The PDK used here is IHP SG13G2 with a modified .lib file: the timing, capacitance and power values were changed, while the .lef, .gds and wire RC files are unchanged. All results below are for the modified .lib, and differ from what the original PDK gives.

===== src/rtl/score_display_driver.sv =====
// Binary score to BCD (sequential double-dabble) with a time-multiplexed, active-low
// 7-segment scanner. Leading zeros are blanked; values too wide for the display saturate to 9s.
module score_display_driver #(
    parameter int NUM_DIGITS  = 8,
    parameter int REFRESH_DIV = 1000
) (
    input  logic                  clock_div,
    input  logic                  reset,
    input  logic [31:0]           score,
    output logic [6:0]            seg,
    output logic                  dp,
    output logic [NUM_DIGITS-1:0] an,
    output logic                  busy,
    output logic                  overflow
);

    localparam int IDX_W = (NUM_DIGITS > 1) ? $clog2(NUM_DIGITS) : 1;
    localparam int CNT_W = (REFRESH_DIV > 1) ? $clog2(REFRESH_DIV) : 1;

    typedef enum logic [1:0] {S_IDLE, S_LOAD, S_SHIFT, S_DONE} state_t;

    state_t                      state_q;
    logic [31:0]                 shown_bin_q, bin_sr_q, cap_q;
    logic [39:0]                 bcd_q;
    logic [4:0]                  bit_cnt_q;
    logic [NUM_DIGITS-1:0][3:0]  disp_q, disp_d;
    logic                        busy_q, overflow_q, sat_d;
    logic [35:0]                 bcd_adj_d;
    logic [IDX_W-1:0]            scan_idx_q;
    logic [CNT_W-1:0]            refresh_cnt_q;
    logic [NUM_DIGITS-1:0]       an_q, an_d;
    logic [6:0]                  seg_q, seg_d;
    logic                        blank_d;

    function automatic logic [6:0] decode(input logic [3:0] d);
        case (d)
            4'd0: decode = 7'b1000000;
            4'd1: decode = 7'b1111001;
            4'd2: decode = 7'b0100100;
            4'd3: decode = 7'b0110000;
            4'd4: decode = 7'b0011001;
            4'd5: decode = 7'b0010010;
            4'd6: decode = 7'b0000010;
            4'd7: decode = 7'b1111000;
            4'd8: decode = 7'b0000000;
            4'd9: decode = 7'b0010000;
            default: decode = 7'h7F;
        endcase
    endfunction

    // The top BCD digit of a 32-bit value never reaches 5 mid-conversion, so only
    // nibbles 0..8 need the add-3 correction.
    always_comb begin
        bcd_adj_d = bcd_q[35:0];
        for (int i = 0; i < 9; i++) begin
            if (bcd_q[4*i +: 4] >= 4'd5) bcd_adj_d[4*i +: 4] = bcd_q[4*i +: 4] + 4'd3;
        end
    end

    always_comb begin
        sat_d = 1'b0;
        for (int i = NUM_DIGITS; i < 10; i++) begin
            if (bcd_q[4*i +: 4] != 4'd0) sat_d = 1'b1;
        end
        for (int i = 0; i < NUM_DIGITS; i++) begin
            disp_d[i] = sat_d ? 4'd9 : bcd_q[4*i +: 4];
        end
    end

    // NOTE: all state below updates with non-blocking assignments so every register
    // samples pre-edge values, independent of statement order.
    always_ff @(posedge clock_div or posedge reset) begin
        if (reset) begin
            state_q     <= S_IDLE;
            shown_bin_q <= '0;
            bin_sr_q    <= '0;
            cap_q       <= '0;
            bcd_q       <= '0;
            bit_cnt_q   <= '0;
            disp_q      <= '0;
            busy_q      <= 1'b0;
            overflow_q  <= 1'b0;
        end else begin
            case (state_q)
                S_IDLE: begin
                    if (score != shown_bin_q) begin
                        state_q <= S_LOAD;
                        busy_q  <= 1'b1;
                    end
                end
                S_LOAD: begin
                    bin_sr_q  <= score;
                    cap_q     <= score;
                    bcd_q     <= '0;
                    bit_cnt_q <= '0;
                    busy_q    <= 1'b1;
                    state_q   <= S_SHIFT;
                end
                S_SHIFT: begin
                    bcd_q     <= {bcd_q[38:36], bcd_adj_d, bin_sr_q[31]};
                    bin_sr_q  <= {bin_sr_q[30:0], 1'b0};
                    bit_cnt_q <= bit_cnt_q + 5'd1;
                    if (bit_cnt_q == 5'd31) state_q <= S_DONE;
                end
                S_DONE: begin
                    disp_q      <= disp_d;
                    shown_bin_q <= cap_q;
                    overflow_q  <= sat_d;
                    busy_q      <= 1'b0;
                    state_q     <= S_IDLE;
                end
                default: state_q <= S_IDLE;
            endcase
        end
    end

    // Digit i>0 is blank when it and every more significant digit are zero.
    always_comb begin
        blank_d = (scan_idx_q != '0) && !overflow_q;
        for (int j = 0; j < NUM_DIGITS; j++) begin
            if (j >= int'(scan_idx_q) && disp_q[j] != 4'd0) blank_d = 1'b0;
        end
        seg_d = blank_d ? 7'h7F : decode(disp_q[scan_idx_q]);
        an_d  = ~(NUM_DIGITS'(1) << scan_idx_q);
    end

    always_ff @(posedge clock_div or posedge reset) begin
        if (reset) begin
            scan_idx_q    <= '0;
            refresh_cnt_q <= '0;
            an_q          <= '1;
            seg_q         <= 7'h7F;
        end else begin
            an_q  <= an_d;
            seg_q <= seg_d;
            if (refresh_cnt_q == CNT_W'(REFRESH_DIV - 1)) begin
                refresh_cnt_q <= '0;
                scan_idx_q    <= (scan_idx_q == IDX_W'(NUM_DIGITS - 1)) ? '0 : scan_idx_q + IDX_W'(1);
            end else begin
                refresh_cnt_q <= refresh_cnt_q + CNT_W'(1);
            end
        end
    end

    assign seg      = seg_q;
    assign an       = an_q;
    assign dp       = 1'b1;
    assign busy     = busy_q;
    assign overflow = overflow_q;

endmodule

===== config.mk =====
export PLATFORM = ihp-sg13g2
export DESIGN_NAME = score_display_driver
export DESIGN_NICKNAME = d
export VERILOG_FILES = /design/src/rtl/score_display_driver.sv
export SDC_FILE = /design/constraint.sdc
export NUM_CORES = 1
export LEC_CHECK = 0
export ABC_AREA = 1
export BUFFER_PORTS_ARGS = -buffer_cell sg13g2_buf_2
export CAP_MARGIN = 20
export CORE_UTILIZATION = 40
export DETAILED_ROUTE_END_ITERATION = 8
export LIB_FILES = /design/modified/sg13g2_stdcell_typ_1p20V_25C.lib
export PLACE_DENSITY = 0.55
export SLEW_MARGIN = 20
export SYNTH_ARGS = -nofsm -noshare
export SYNTH_HDL_FRONTEND = slang
export SYNTH_SLANG_ARGS = --single-unit
export TNS_END_PERCENT = 10

===== constraint.sdc =====
create_clock -name clock_div -period 3.6 [get_ports clock_div]
set_input_delay 0.36 -clock clock_div [delete_from_list [all_inputs] [get_ports clock_div]]
set_output_delay 0.36 -clock clock_div [all_outputs]
set_load 0.01 [all_outputs]

===== ihp-sg13g2_excerpts/config.mk =====
# Excerpt of ihp-sg13g2/config.mk
# A value set with ?= is a default, which the design's own settings replace.
export DONT_USE_CELLS += \
sg13g2_lgcp_1 \
sg13g2_sighold \
sg13g2_slgcp_1 \
sg13g2_dfrbp_2
export CORE_MARGIN ?= 17.5
export PLACE_DENSITY ?= 0.65
export MIN_ROUTING_LAYER    ?= Metal2
export MAX_ROUTING_LAYER    ?= Metal5

===== ihp-sg13g2_excerpts/tech.lef =====
# Excerpt of ihp-sg13g2/lef/sg13g2_tech.lef
LAYER Metal1
  TYPE ROUTING ;
  DIRECTION HORIZONTAL ;
  PITCH 0.42 ;
  WIDTH 0.16 ;
END Metal1
LAYER Metal2
  TYPE ROUTING ;
  DIRECTION VERTICAL ;
  PITCH 0.48 ;
  WIDTH 0.20 ;
END Metal2
LAYER Metal3
  TYPE ROUTING ;
  DIRECTION HORIZONTAL ;
  PITCH 0.42 ;
  WIDTH 0.20 ;
END Metal3
LAYER Metal4
  TYPE ROUTING ;
  DIRECTION VERTICAL ;
  PITCH 0.48 ;
  WIDTH 0.20 ;
END Metal4
LAYER Metal5
  TYPE ROUTING ;
  DIRECTION HORIZONTAL ;
  PITCH 0.42 ;
  WIDTH 0.20 ;
END Metal5
# Excerpt of ihp-sg13g2/lef/sg13g2_stdcell.lef
SITE CoreSite
  CLASS CORE ;
  SIZE 0.48 BY 3.78 ;
END CoreSite

===== ihp-sg13g2_excerpts/setRC.tcl =====
# Excerpt of ihp-sg13g2/setRC.tcl
# kohm/um and pF/um, for estimates until the routed wires are extracted.
set_layer_rc -layer Metal2 -resistance 2.53519E-03 -capacitance 1.69121E-04
set_layer_rc -layer Metal3 -resistance 1.54329E-03 -capacitance 1.82832E-04
set_layer_rc -layer Metal4 -resistance 6.31424E-04 -capacitance 1.66454E-04
set_layer_rc -layer Metal5 -resistance 6.84051E-04 -capacitance 8.57431E-05
set_wire_rc -signal -resistance 2.07259E-03 -capacitance 1.73072E-04
set_wire_rc -clock -resistance 2.48603E-03 -capacitance 1.44812E-04

===== ihp-sg13g2_excerpts/modified/cells.lib =====
/* Modified .lib (not the original IHP SG13G2 values) */
/* An excerpt, not the whole library; the values are the modified ones that the flow read. Cells:
   for some kinds of gate, the type with the most total area after synthesis of the first run. Some
   cells of the worst setup path after synthesis of the first run are included. Delay tables are
   given for some arcs of that path, cut to the rows and columns near its slews and loads. Of an
   arc's conditions, only those that set its delay on the path are kept. Further tables are
   examples, with their first few index points only. Everything else is left out. */
/* /design/modified/sg13g2_stdcell_typ_1p20V_25C.lib (modified) */
library (sg13g2_stdcell_typ_1p20V_25C) {
  delay_model : table_lookup;
  capacitive_load_unit (1,pf);
  leakage_power_unit : "1pW";
  time_unit : "1ns";
  voltage_unit : "1V";
  nom_voltage : 1.2;
  power_lut_template (POWER_7x7ds1) {
    variable_1 : input_transition_time;
    variable_2 : total_output_net_capacitance;
  }
  lu_table_template (TIMING_DELAY_7x7ds1) {
    variable_1 : input_net_transition;
    variable_2 : total_output_net_capacitance;
  }
  power_lut_template (passive_POWER_7x1ds1) {
    variable_1 : input_transition_time;
  }
  cell (sg13g2_a21oi_1) {
    area : 9.072;
    cell_leakage_power : 97.3055;
    pin (Y) {
      direction : "output";
      function : "!((A1*A2)+B1)";
      timing () {
        related_pin : "B1";
        timing_sense : negative_unate;
        timing_type : combinational;
        when : "(A1 * !A2)";
        cell_rise (TIMING_DELAY_7x7ds1) {
          index_1 ("0.0186, 0.0966");
          index_2 ("0.001, 0.0234");
          values ( \
            "0.0269936, 0.108508", \
            "0.0435993, 0.130003" \
          );
        }
      }
    }
    pin (A1) {
      direction : "input";
      capacitance : 0.00289336;
    }
    pin (A2) {
      direction : "input";
      capacitance : 0.00292751;
    }
    pin (B1) {
      direction : "input";
      capacitance : 0.00276316;
    }
  }
  cell (sg13g2_and2_1) {
    area : 9.072;
    cell_leakage_power : 134.858;
    pin (X) {
      direction : "output";
      function : "(A*B)";
      timing () {
        related_pin : "A";
        timing_sense : positive_unate;
        timing_type : combinational;
        cell_rise (TIMING_DELAY_7x7ds1) {
          index_1 ("0.0186, 0.0966, 0.174");
          index_2 ("0.001, 0.0234");
          values ( \
            "0.0371266, 0.0756459", \
            "0.0551528, 0.0942172", \
            "0.0669822, 0.106509" \
          );
        }
      }
    }
    pin (A) {
      direction : "input";
      capacitance : 0.00226288;
    }
    pin (B) {
      direction : "input";
      capacitance : 0.00225715;
    }
  }
  cell (sg13g2_buf_2) {
    area : 9.072;
    cell_leakage_power : 203.33;
    pin (X) {
      direction : "output";
      function : "A";
      timing () {
        related_pin : "A";
        timing_sense : positive_unate;
        timing_type : combinational;
        cell_rise (TIMING_DELAY_7x7ds1) {
          index_1 ("0.0186, 0.0966, 0.174");
          index_2 ("0.001, 0.0468");
          values ( \
            "0.0470974, 0.10601", \
            "0.0785471, 0.138367", \
            "0.0988957, 0.15996" \
          );
        }
      }
    }
    pin (A) {
      direction : "input";
      capacitance : 0.00324788;
    }
  }
  cell (sg13g2_dfrbpq_1) {
    area : 48.9888;
    cell_leakage_power : 372.677;
    pin (Q) {
      direction : "output";
      function : "IQ";
      timing () {
        related_pin : "CLK";
        timing_sense : non_unate;
        timing_type : rising_edge;
        cell_rise (TIMING_DELAY_7x7ds1) {
          index_1 ("0.0186, 0.0966");
          index_2 ("0.001, 0.0234");
          values ( \
            "0.0859716, 0.121856", \
            "0.106636, 0.142836" \
          );
        }
      }
    }
    pin (CLK) {
      direction : "input";
      capacitance : 0.00265889;
      internal_power () {
        rise_power (passive_POWER_7x1ds1) {
          index_1 ("0.0186, 0.0966");
          values ( \
            "0.0130352, 0.0125794" \
          );
        }
      }
    }
    pin (D) {
      direction : "input";
      capacitance : 0.00136284;
    }
    pin (RESET_B) {
      direction : "input";
      capacitance : 0.00488319;
    }
    ff (IQ,IQN) {
      clear : "RESET_B'";
      clocked_on : "CLK";
      next_state : "D";
    }
  }
  cell (sg13g2_inv_1) {
    area : 5.4432;
    cell_leakage_power : 53.5527;
    pin (Y) {
      direction : "output";
      function : "!(A)";
      timing () {
        related_pin : "A";
        timing_sense : negative_unate;
        timing_type : combinational;
        cell_rise (TIMING_DELAY_7x7ds1) {
          index_1 ("0.0186, 0.0966");
          index_2 ("0.001, 0.0234");
          values ( \
            "0.0162461, 0.0670686", \
            "0.0314684, 0.100629" \
          );
        }
      }
    }
    pin (A) {
      direction : "input";
      capacitance : 0.00240866;
    }
  }
  cell (sg13g2_nand2_1) {
    area : 7.2576;
    cell_leakage_power : 57.6844;
    pin (Y) {
      direction : "output";
      function : "!(A*B)";
      timing () {
        related_pin : "A";
        timing_sense : negative_unate;
        timing_type : combinational;
        cell_rise (TIMING_DELAY_7x7ds1) {
          index_1 ("0.0186, 0.0966");
          index_2 ("0.001, 0.0234");
          values ( \
            "0.0159026, 0.0608022", \
            "0.0305939, 0.0906591" \
          );
        }
      }
      timing () {
        related_pin : "B";
        timing_sense : negative_unate;
        timing_type : combinational;
        cell_fall (TIMING_DELAY_7x7ds1) {
          index_1 ("0.0186, 0.0966, 0.174");
          index_2 ("0.001, 0.0234");
          values ( \
            "0.0245426, 0.0897225", \
            "0.0417861, 0.115542", \
            "0.0517798, 0.137451" \
          );
        }
      }
      internal_power () {
        related_pin : "B";
        rise_power (POWER_7x7ds1) {
          index_1 ("0.0186, 0.0966, 0.174");
          index_2 ("0.001, 0.0234, 0.039");
          values ( \
            "0.00209078, 0.00224892, 0.00222247", \
            "0.00192727, 0.00210301, 0.00210858", \
            "0.00205197, 0.00203692, 0.00207669" \
          );
        }
      }
    }
    pin (A) {
      direction : "input";
      capacitance : 0.00251076;
    }
    pin (B) {
      direction : "input";
      capacitance : 0.00259096;
    }
  }
  cell (sg13g2_nor2_1) {
    area : 7.2576;
    cell_leakage_power : 78.7773;
    pin (Y) {
      direction : "output";
      function : "!(A+B)";
      timing () {
        related_pin : "B";
        timing_sense : negative_unate;
        timing_type : combinational;
        cell_rise (TIMING_DELAY_7x7ds1) {
          index_1 ("0.0186, 0.0966");
          index_2 ("0.001, 0.0234, 0.039");
          values ( \
            "0.0223295, 0.105767, 0.162526", \
            "0.0367405, 0.128008, 0.18483" \
          );
        }
        cell_fall (TIMING_DELAY_7x7ds1) {
          index_1 ("0.0186, 0.0966");
          index_2 ("0.001, 0.0234, 0.039");
          values ( \
            "0.0138214, 0.0464566, 0.0681729", \
            "0.0272138, 0.075462, 0.0990303" \
          );
        }
      }
    }
    pin (A) {
      direction : "input";
      capacitance : 0.00279743;
    }
    pin (B) {
      direction : "input";
      capacitance : 0.00268554;
    }
  }
  cell (sg13g2_o21ai_1) {
    area : 9.072;
    cell_leakage_power : 96.2464;
    pin (Y) {
      direction : "output";
      function : "!((A1+A2)*B1)";
      timing () {
        related_pin : "A1";
        timing_sense : negative_unate;
        timing_type : combinational;
        cell_rise (TIMING_DELAY_7x7ds1) {
          index_1 ("0.0186, 0.0966");
          index_2 ("0.001, 0.0234");
          values ( \
            "0.0594889, 0.199028", \
            "0.08486, 0.227868" \
          );
        }
      }
      internal_power () {
        related_pin : "B1";
        rise_power (POWER_7x7ds1) {
          index_1 ("0.0186, 0.0966, 0.174");
          index_2 ("0.001, 0.0234");
          values ( \
            "0.00181245, 0.00236207", \
            "0.00164831, 0.00210947", \
            "0.001807, 0.00195466" \
          );
        }
      }
    }
    pin (A1) {
      direction : "input";
      capacitance : 0.00364127;
    }
    pin (A2) {
      direction : "input";
      capacitance : 0.00360785;
    }
    pin (B1) {
      direction : "input";
      capacitance : 0.0034664;
    }
  }
  cell (sg13g2_tiehi) {
    area : 7.2576;
    cell_leakage_power : 57.4854;
    pin (L_HI) {
      direction : "output";
      function : "1";
    }
  }
  cell (sg13g2_xnor2_1) {
    area : 14.5152;
    cell_leakage_power : 163.604;
    pin (Y) {
      direction : "output";
      function : "!(A^B)";
      timing () {
        related_pin : "A";
        timing_sense : non_unate;
        timing_type : combinational;
        cell_rise (TIMING_DELAY_7x7ds1) {
          index_1 ("0.0186, 0.0966, 0.174");
          index_2 ("0.001, 0.0234, 0.039");
          values ( \
            "0.0353575, 0.12117, 0.179626", \
            "0.0532596, 0.142079, 0.200771", \
            "0.0643807, 0.160139, 0.219338" \
          );
        }
      }
    }
    pin (A) {
      direction : "input";
      capacitance : 0.00455365;
    }
    pin (B) {
      direction : "input";
      capacitance : 0.00412153;
    }
  }
}

(results with the modified .lib)
Use of the excerpt's cells after synthesis of the first run
{"lib_cell": "dfrbpq_1", "n": 205, "total_area_um2": 10042.7}
{"lib_cell": "nand2_1", "n": 176, "total_area_um2": 1277.3}
{"lib_cell": "o21ai_1", "n": 116, "total_area_um2": 1052.4}
{"lib_cell": "nor2_1", "n": 135, "total_area_um2": 979.8}
{"lib_cell": "inv_1", "n": 160, "total_area_um2": 870.9}
{"lib_cell": "a21oi_1", "n": 67, "total_area_um2": 607.8}
{"lib_cell": "xnor2_1", "n": 26, "total_area_um2": 377.4}
{"lib_cell": "buf_2", "n": 28, "total_area_um2": 254.0}
{"lib_cell": "and2_1", "n": 3, "total_area_um2": 27.2}
{"lib_cell": "tiehi", "n": 1, "total_area_um2": 7.3}
{"lib_cell": "other types (21)", "n": 209, "total_area_um2": 2252.7}
{"lib_cell": "total", "n": 1126, "total_area_um2": 17749.5}

Cell delays on the worst setup path before layout of the first run
No wires, ideal clock.
{"block": "synth_launch", "path_type": "input to register", "input_arrival_ns": 0.3600}
{"lib_cell": "inv_1", "pins": "A to Y", "edge_in_out": "fall to rise", "input_slew_ns": 0.0000, "fanout": 2, "output_load_pF": 0.0057, "cell_delay_ns": 0.0223, "out_arrival_ns": 0.3823}
{"lib_cell": "nor2_1", "pins": "B to Y", "edge_in_out": "rise to fall", "input_slew_ns": 0.0217, "fanout": 1, "output_load_pF": 0.0027, "cell_delay_ns": 0.0169, "out_arrival_ns": 0.3992}
{"lib_cell": "a21oi_1", "pins": "B1 to Y", "edge_in_out": "fall to rise", "input_slew_ns": 0.0131, "fanout": 1, "output_load_pF": 0.0026, "cell_delay_ns": 0.0314, "out_arrival_ns": 0.4306}
{"lib_cell": "nand2_1", "pins": "A to Y", "edge_in_out": "rise to fall", "input_slew_ns": 0.0294, "fanout": 1, "output_load_pF": 0.0026, "cell_delay_ns": 0.0282, "out_arrival_ns": 0.4588}
{"lib_cell": "nor2_1", "pins": "B to Y", "edge_in_out": "fall to rise", "input_slew_ns": 0.0208, "fanout": 1, "output_load_pF": 0.0027, "cell_delay_ns": 0.0291, "out_arrival_ns": 0.4879}
{"lib_cell": "nand2_1", "pins": "B to Y", "edge_in_out": "rise to fall", "input_slew_ns": 0.0267, "fanout": 1, "output_load_pF": 0.0026, "cell_delay_ns": 0.0311, "out_arrival_ns": 0.5190}
{"lib_cell": "nor2_1", "pins": "B to Y", "edge_in_out": "fall to rise", "input_slew_ns": 0.0251, "fanout": 1, "output_load_pF": 0.0027, "cell_delay_ns": 0.0299, "out_arrival_ns": 0.5489}
{"lib_cell": "nand3_1", "pins": "C to Y", "edge_in_out": "rise to fall", "input_slew_ns": 0.0266, "fanout": 2, "output_load_pF": 0.0050, "cell_delay_ns": 0.0586, "out_arrival_ns": 0.6076}
{"lib_cell": "nand2_1", "pins": "A to Y", "edge_in_out": "fall to rise", "input_slew_ns": 0.0489, "fanout": 1, "output_load_pF": 0.0026, "cell_delay_ns": 0.0251, "out_arrival_ns": 0.6327}
{"lib_cell": "nand2_1", "pins": "A to Y", "edge_in_out": "rise to fall", "input_slew_ns": 0.0189, "fanout": 1, "output_load_pF": 0.0014, "cell_delay_ns": 0.0223, "out_arrival_ns": 0.6549}
{"block": "synth_path_end", "arrival_time_ns": 0.6549, "required_ns": 3.5363, "slack_ns": 2.8814}

(results with the modified .lib)
==> results of run 1 <==
-- Yosys cell counts --
cell type	count
a21o_1	10
a21oi_1	67
a21oi_2	4
a221oi_1	1
a22oi_1	21
and2_1	3
and3_1	1
buf_1	4
buf_2	28
buf_4	9
buf_8	7
dfrbpq_1	205
inv_1	160
inv_2	11
inv_4	1
nand2_1	176
nand2_2	15
nand2b_1	9
nand2b_2	1
nand3_1	52
nand4_1	5
nor2_1	135
nor2_2	13
nor2b_1	15
nor2b_2	3
nor3_1	19
nor4_2	1
o21ai_1	116
tiehi	1
xnor2_1	26
xor2_1	7
-- critical path, stage by stage --
cell and delay (ns):
buf_2 0.05, inv_1 0.11, buf_1 0.19, buf_1 0.20, buf_1 0.18, buf_1 0.15
buf_1 0.18
-- power by group through the flow --
stage / clock (uW) / combinational [uW] / sequential [uW]
after global routing: 2780 / 424 / 3870
after detailed placement: 0 / 375 / 3880
after CTS: 2690 / 376 / 3860
final: 2660 / 374 / 3850
after floorplan: 0 / 278 / 3880
after global placement: 0 / 373 / 3880
-- sequential cells by signal (all words and copies together), names as in the netlist --
signal         count
bin_sr_q          32
seg                7
overflow           1
disp_q            32
bit_cnt_q          5
shown_bin_q       32
an                 8
state_q            2
bcd_q             40
cap_q             32
scan_idx_q         3
refresh_cnt_q     10
busy               1
-- layer usage --
metal,up-vias,GRT usage,part of all wire
Metal5,-,0,0
Metal4,0,0,0.014
Metal3,60,0.106,0.46
Metal2,3196,0.155,0.53
Metal1,3984,-,-
-- per-stage QoR --
| stage | area [um2] | hold slack [ns] | power [uW] | setup WS (ns) |
|---|---|---|---|---|
| 6_report | 19700 | 0.145 | 6890 | 2.34 |
| 5_1_grt | 19700 | 0.152 | 7070 | 2.22 |
| 4_1_cts | 19700 | 0.144 | 6920 | 2.31 |
| 3_5_place_dp | 18300 | 0.140 | 4250 | 2.03 |
| 3_3_place_gp | 18300 | 0.141 | 4250 | 2.03 |
| 2_1_floorplan | 17800 | 0.134 | 4160 | 0.682 |
-- worst max-delay path by stage --
| stage | from | endpoint | slack (ns) |
|---|---|---|---|
| after floorplan | reset | an[0] | 0.68 |
| final | reset | seg[3] | 2.34 |
| after CTS | reset | seg[6] | 2.31 |
| after global routing | reset | seg[6] | 2.22 |
| after global placement | reset | seg[0] | 2.03 |
| after detailed placement | reset | seg[3] | 2.03 |
-- placed cells by master, fill, tap and decap left out --
master | netlist | layout
a21o_1 | 10 | 10
a21oi_1 | 67 | 67
a21oi_2 | 4 | 4
a221oi_1 | 1 | 1
a22oi_1 | 21 | 21
and2_1 | 3 | 3
and3_1 | 1 | 1
buf_1 | 4 | 91
buf_16 | 0 | 28
buf_2 | 28 | 50
buf_8 | 7 | 5
dfrbpq_1 | 205 | 205
inv_1 | 160 | 160
inv_2 | 11 | 11
inv_4 | 1 | 2
nand2_1 | 176 | 176
nand2_2 | 15 | 15
nand2b_1 | 9 | 9
nand2b_2 | 1 | 1
nand3_1 | 52 | 52
nand4_1 | 5 | 5
nor2_1 | 135 | 135
nor2_2 | 13 | 13
nor2b_1 | 15 | 15
nor2b_2 | 3 | 3
nor3_1 | 19 | 19
nor4_2 | 1 | 1
o21ai_1 | 116 | 116
tiehi | 1 | 1
xnor2_1 | 26 | 26
xor2_1 | 7 | 7
-- cell families (layout without fill, tap and decap cells) --
family                 after synthesis  in the layout  synth area share
AO/OA/AOI/OAI                      219            219             0.118
AND/OR/NAND/NOR                    448            448             0.202
other                                1              1          0.000409
buffers and inverters              220            347            0.0868
XOR/XNOR                            33             33            0.0270
flip-flops                         205            205             0.566
-- final cells by class --
cell class	count	share of cell area
Clock buffer	33	0.0705
Clock inverter	1	0.000553
Inverter	172	0.0489
Multi-Input combinational cell	700	0.313
Sequential cell	205	0.510
Tie cell	1	0.000369
Timing Repair Buffer	141	0.0566
==> flow_summary.ini, run 1 <==
[hold_path]
hold_path_class = reg2reg
hp-start = state_q[0]
hold_depth = 1
hold_end = state_q[0]

[sta]
rsz0062_at_grt = no
finalCritPeriodShare = 0.350
fanout_violations = 0
max_slew_margin = 0.857
worstMarginPinSlew_ns = 0.358
skew_ns = 0.00478
hold_violations = 0
finalSetupViolCount = 0
clock.fmax_mhz = 795
fin_setup_tns_ns = 0
drv_slew = 0
period_minus_slack_ns = 1.26

[detailed_routing]
wl_metal4_um = 420
num_vias = 7240
drt_pass1_iterations = 4
wl_per_cell_um = 23.2
initialDrtViolationCount = 243
routed_wl_um = 29000
metal3_length_um = 13300
via_per_inst = 5.78
remaining_drc_errors = 0
wl_metal2_um = 15400
drtAntennaViolNets = 0

[layout]
fin_util = 0.450
area_growth_syn_to_layout_pct = 10.9
n_fill_cell = 2654
diodes = 0
multi_input_area_um2 = 6160
final_cells = 1253
layout.nets = 1286
drive_above_1_share = 0.106
seqCellArea_um2 = 10000

[grt]
antenna_found_initial = 0
grt_pass1_vias = 7781
overflow = 0
grt_use_total = 0.0640
grt_max_degree = 9
grt_pass1_wl_um = 47300

[floorplanning]
die_y_um = 246
dieArea_um2 = 60300
ioPinCount = 52
fp.coreArea_um2 = 43700
well_tap_count = 0
row_count = 55
die_w_um = 246
initial_core_util = 0.406

[power_and_ir_drop]
p_per_area_nw_per_um2 = 350
clkPwrFrac = 0.386
power_leakage_uw = 1.55
p_sw_frac = 0.136
ir_drop_mv = 15.7
seq_power_share = 0.559
power_switching_uw = 940
internal_power_uw = 5950
power_frac_comb = 0.054

[synthesis]
synth_fp_nets = 1160
ys_top_cells_by_area = dfrbpq_1, nand2_1, o21ai_1
avgSynthCellArea_um2 = 15.8
synth_cell_types = 31
seq_area_frac_synth = 0.566
synth_seq_cells = 205
synth_warnings = 1
yosys.area.top_type_share = 0.566
syn_area_um2 = 17800
synth_largest_area_cell = dfrbpq_1
synthCells = 1126

[clocking]
cts-root-buf = buf_8
cts_post_setup_buffers_inserted = 0
cts_resized = 0
clk_latency_ns = 0.26
cts_buffers = 31
htree_num_levels = 2
cts.hold.buffers_added = 0
clk_path_buf_depth = 3
cts_tree = built
cts.clk_slew.worst_paths_ns = 0.02
cts_sinks = 205

[setup_path]
start_kind = primary input
cp.required_ns = 3.77
rr_worst_depth = 8
cp.arrival_ns = 1.43
cp_max_fo = 8
rr_startpoint = state_q[1]
worstSetupPathType = in2async
r2r_slack_ns = 2.51
cp-end-kind = async pin
rr_endpoint = bcd_q[33]

[run_status]
status = finished, final reports clean

[placed_design]
place_congestion = 0.478
place_inst = 1219
portBuffers = 50
hpwl_um = 22400

[run]
max_cap_violations = 0
No activity file was read; power rests on OpenSTA's default activity.
==> inputs of run 2 (changes only) <==
--- a/config.mk
+++ b/config.mk
@@ -11,7 +11,7 @@
 export CORE_UTILIZATION = 40
 export DETAILED_ROUTE_END_ITERATION = 8
 export LIB_FILES = /design/modified/sg13g2_stdcell_typ_1p20V_25C.lib
-export PLACE_DENSITY = 0.55
+export PLACE_DENSITY = 0.57
 export SLEW_MARGIN = 20
 export SYNTH_ARGS = -nofsm -noshare
 export SYNTH_HDL_FRONTEND = slang
==> constraint.sdc (replaced) <==
create_clock -name clock_div -period 1 [get_ports clock_div]
set_input_delay 0.1 -clock clock_div [delete_from_list [all_inputs] [get_ports clock_div]]
set_output_delay 0.1 -clock clock_div [all_outputs]
set_load 0.01 [all_outputs]
(results with the modified .lib)
==> flow_summary.ini, run 2 (same netlist as run 1, synthesis figures left out) <==
[run_status]
status = finished, final reports clean

[detailed_routing]
routed_wl_um = 29600
wl_per_cell_um = 22.7
remaining_drc_errors = 0
num_vias = 7472
via_per_inst = 5.73
initialDrtViolationCount = 300
drtAntennaViolNets = 0
drt_pass1_iterations = 4

[clocking]
cts_tree = built
cts_resized = 0
htree_num_levels = 2
cts-root-buf = buf_8
cts.clk_slew.worst_paths_ns = 0.02
cts_buffers = 31
clk_latency_ns = 0.26
cts_sinks = 205
clk_path_buf_depth = 3

[sta]
clock.fmax_mhz = 1260
drv_slew = 0
skew_ns = 0.00658
hold_violations = 0
setup_ws_ns = 0.204
rsz0062_at_grt = no
period_minus_slack_ns = 0.796
finalCritPeriodShare = 0.796
max_slew_margin = 0.924
finalSetupViolCount = 0
fin_setup_tns_ns = 0
fanout_violations = 0
worstMarginPinSlew_ns = 0.191

[grt]
grt_use_total = 0.0651
grt_pass1_wl_um = 48100
grt_max_degree = 9
grt_pass1_vias = 7751
overflow = 0
antenna_found_initial = 0

[setup_path]
cp.arrival_ns = 0.99
cp_top_family = buffers and inverters
cp.required_ns = 1.19
cp_slowest_cell = buf_2
cp_max_fo = 8
r2r_slack_ns = 0.20
rr_endpoint = bit_cnt_q[4]
max_stage_delay_ns = 0.14
rr_worst_depth = 8
critPathBufInv = 4
worstSetupPathType = reg2reg
cpMostUsedCell = buf_2
cp-end-kind = flip-flop
crit_chain = inv_2, nor2_2, nor2_1, buf_2, buf_2, buf_1, nand2_1, a22oi_1
start_kind = flip-flop
rr_startpoint = state_q[0]

[layout]
final_cell_mix = dfrbpq_1, nand2_1, inv_1
final_cells = 1303
layout.nets = 1336
final_common_cell = dfrbpq_1
largest_register_ffs = 40
regMostFlops = bcd_q
diodes = 0
area_growth_syn_to_layout_pct = 15.1
drive_above_1_share = 0.119

[floorplanning]
well_tap_count = 0
initial_core_util = 0.406
ioPinCount = 52
dieArea_um2 = 60300
die_w_um = 246
row_count = 55
fp.coreArea_um2 = 43700
die_y_um = 246

[hold_path]
hold_depth = 3
hold_path_class = in2reg
hold_end = cap_q[30]
hp-start = score[30]

[power_and_ir_drop]
ir_drop_mv = 27.5
power_leakage_uw = 1.53
p_per_area_nw_per_um2 = 1220

[run]
max_cap_violations = 0

[placed_design]
place_congestion = 0.495
portBuffers = 50
hpwl_um = 22700
place_ws_ns = 0.194
place_inst = 1238
[run 2: cell types whose count changed in the layout (fill, tap and decap cells not counted), sizes merged]
cell         change
dlygate4sd3     +31
buf             +19
[run 2: tightest hold or removal path, stage by stage]
cell     delay [ns]
buf_2          0.06
nand2_1        0.05
o21ai_1        0.04
[run 2: worst max-delay path by stage]
stage,depth (start not counted),slack (ns),end,start
after floorplan,1,0.16,an[0],reset
after CTS,8,0.19,bit_cnt_q[4],state_q[0]
after global placement,10,0.24,seg[1],scan_idx_q[2]
final,8,0.20,bit_cnt_q[4],state_q[0]
after global routing,8,0.12,bit_cnt_q[3],state_q[0]
after detailed placement,8,0.19,bit_cnt_q[3],state_q[0]
[run 2: through the flow]
stage	hold slack, ns	power (uW)	instance area [um2]	util
after CTS	0.00250	25100	20400	0.467
after floorplan	0.134	14900	17800	-
final	0.0144	25000	20400	0.467
after detailed placement	0.142	15300	18500	0.424
after global routing	0.0180	25600	20400	0.467
after global placement	0.142	15300	18500	0.423
[run 2: timing repair]
action	CTS	global route
hold buffers	31	0
setup buffers	0	0
endpoints found under the hold margin	58	0
[run 2: routing by layer]
metal | global-route usage | up-vias | routed length [um]
Metal5 | 0 | - | 0
Metal4 | 0.000790 | 0 | 483
Metal3 | 0.107 | 89 | 13300
Metal2 | 0.158 | 3304 | 15800
Metal1 | - | 4079 | -
[run 2: power by group]
part / switching, uW / internal (uW) / total (uW)
combinational: 701 / 786 / 1490
sequential: 255 / 13600 / 13900
clock: 2500 / 7120 / 9620
total: 3450 / 21500 / 25000
[run 2: layout make-up]
type,count,area [um2]
fill,2563,23300
sequential,205,10000
multi-input combinational,700,6160
timing repair buffer,191,1850
clock buffer,33,1390
inverter,172,967
clock inverter,1,10.9
tie,1,7.26
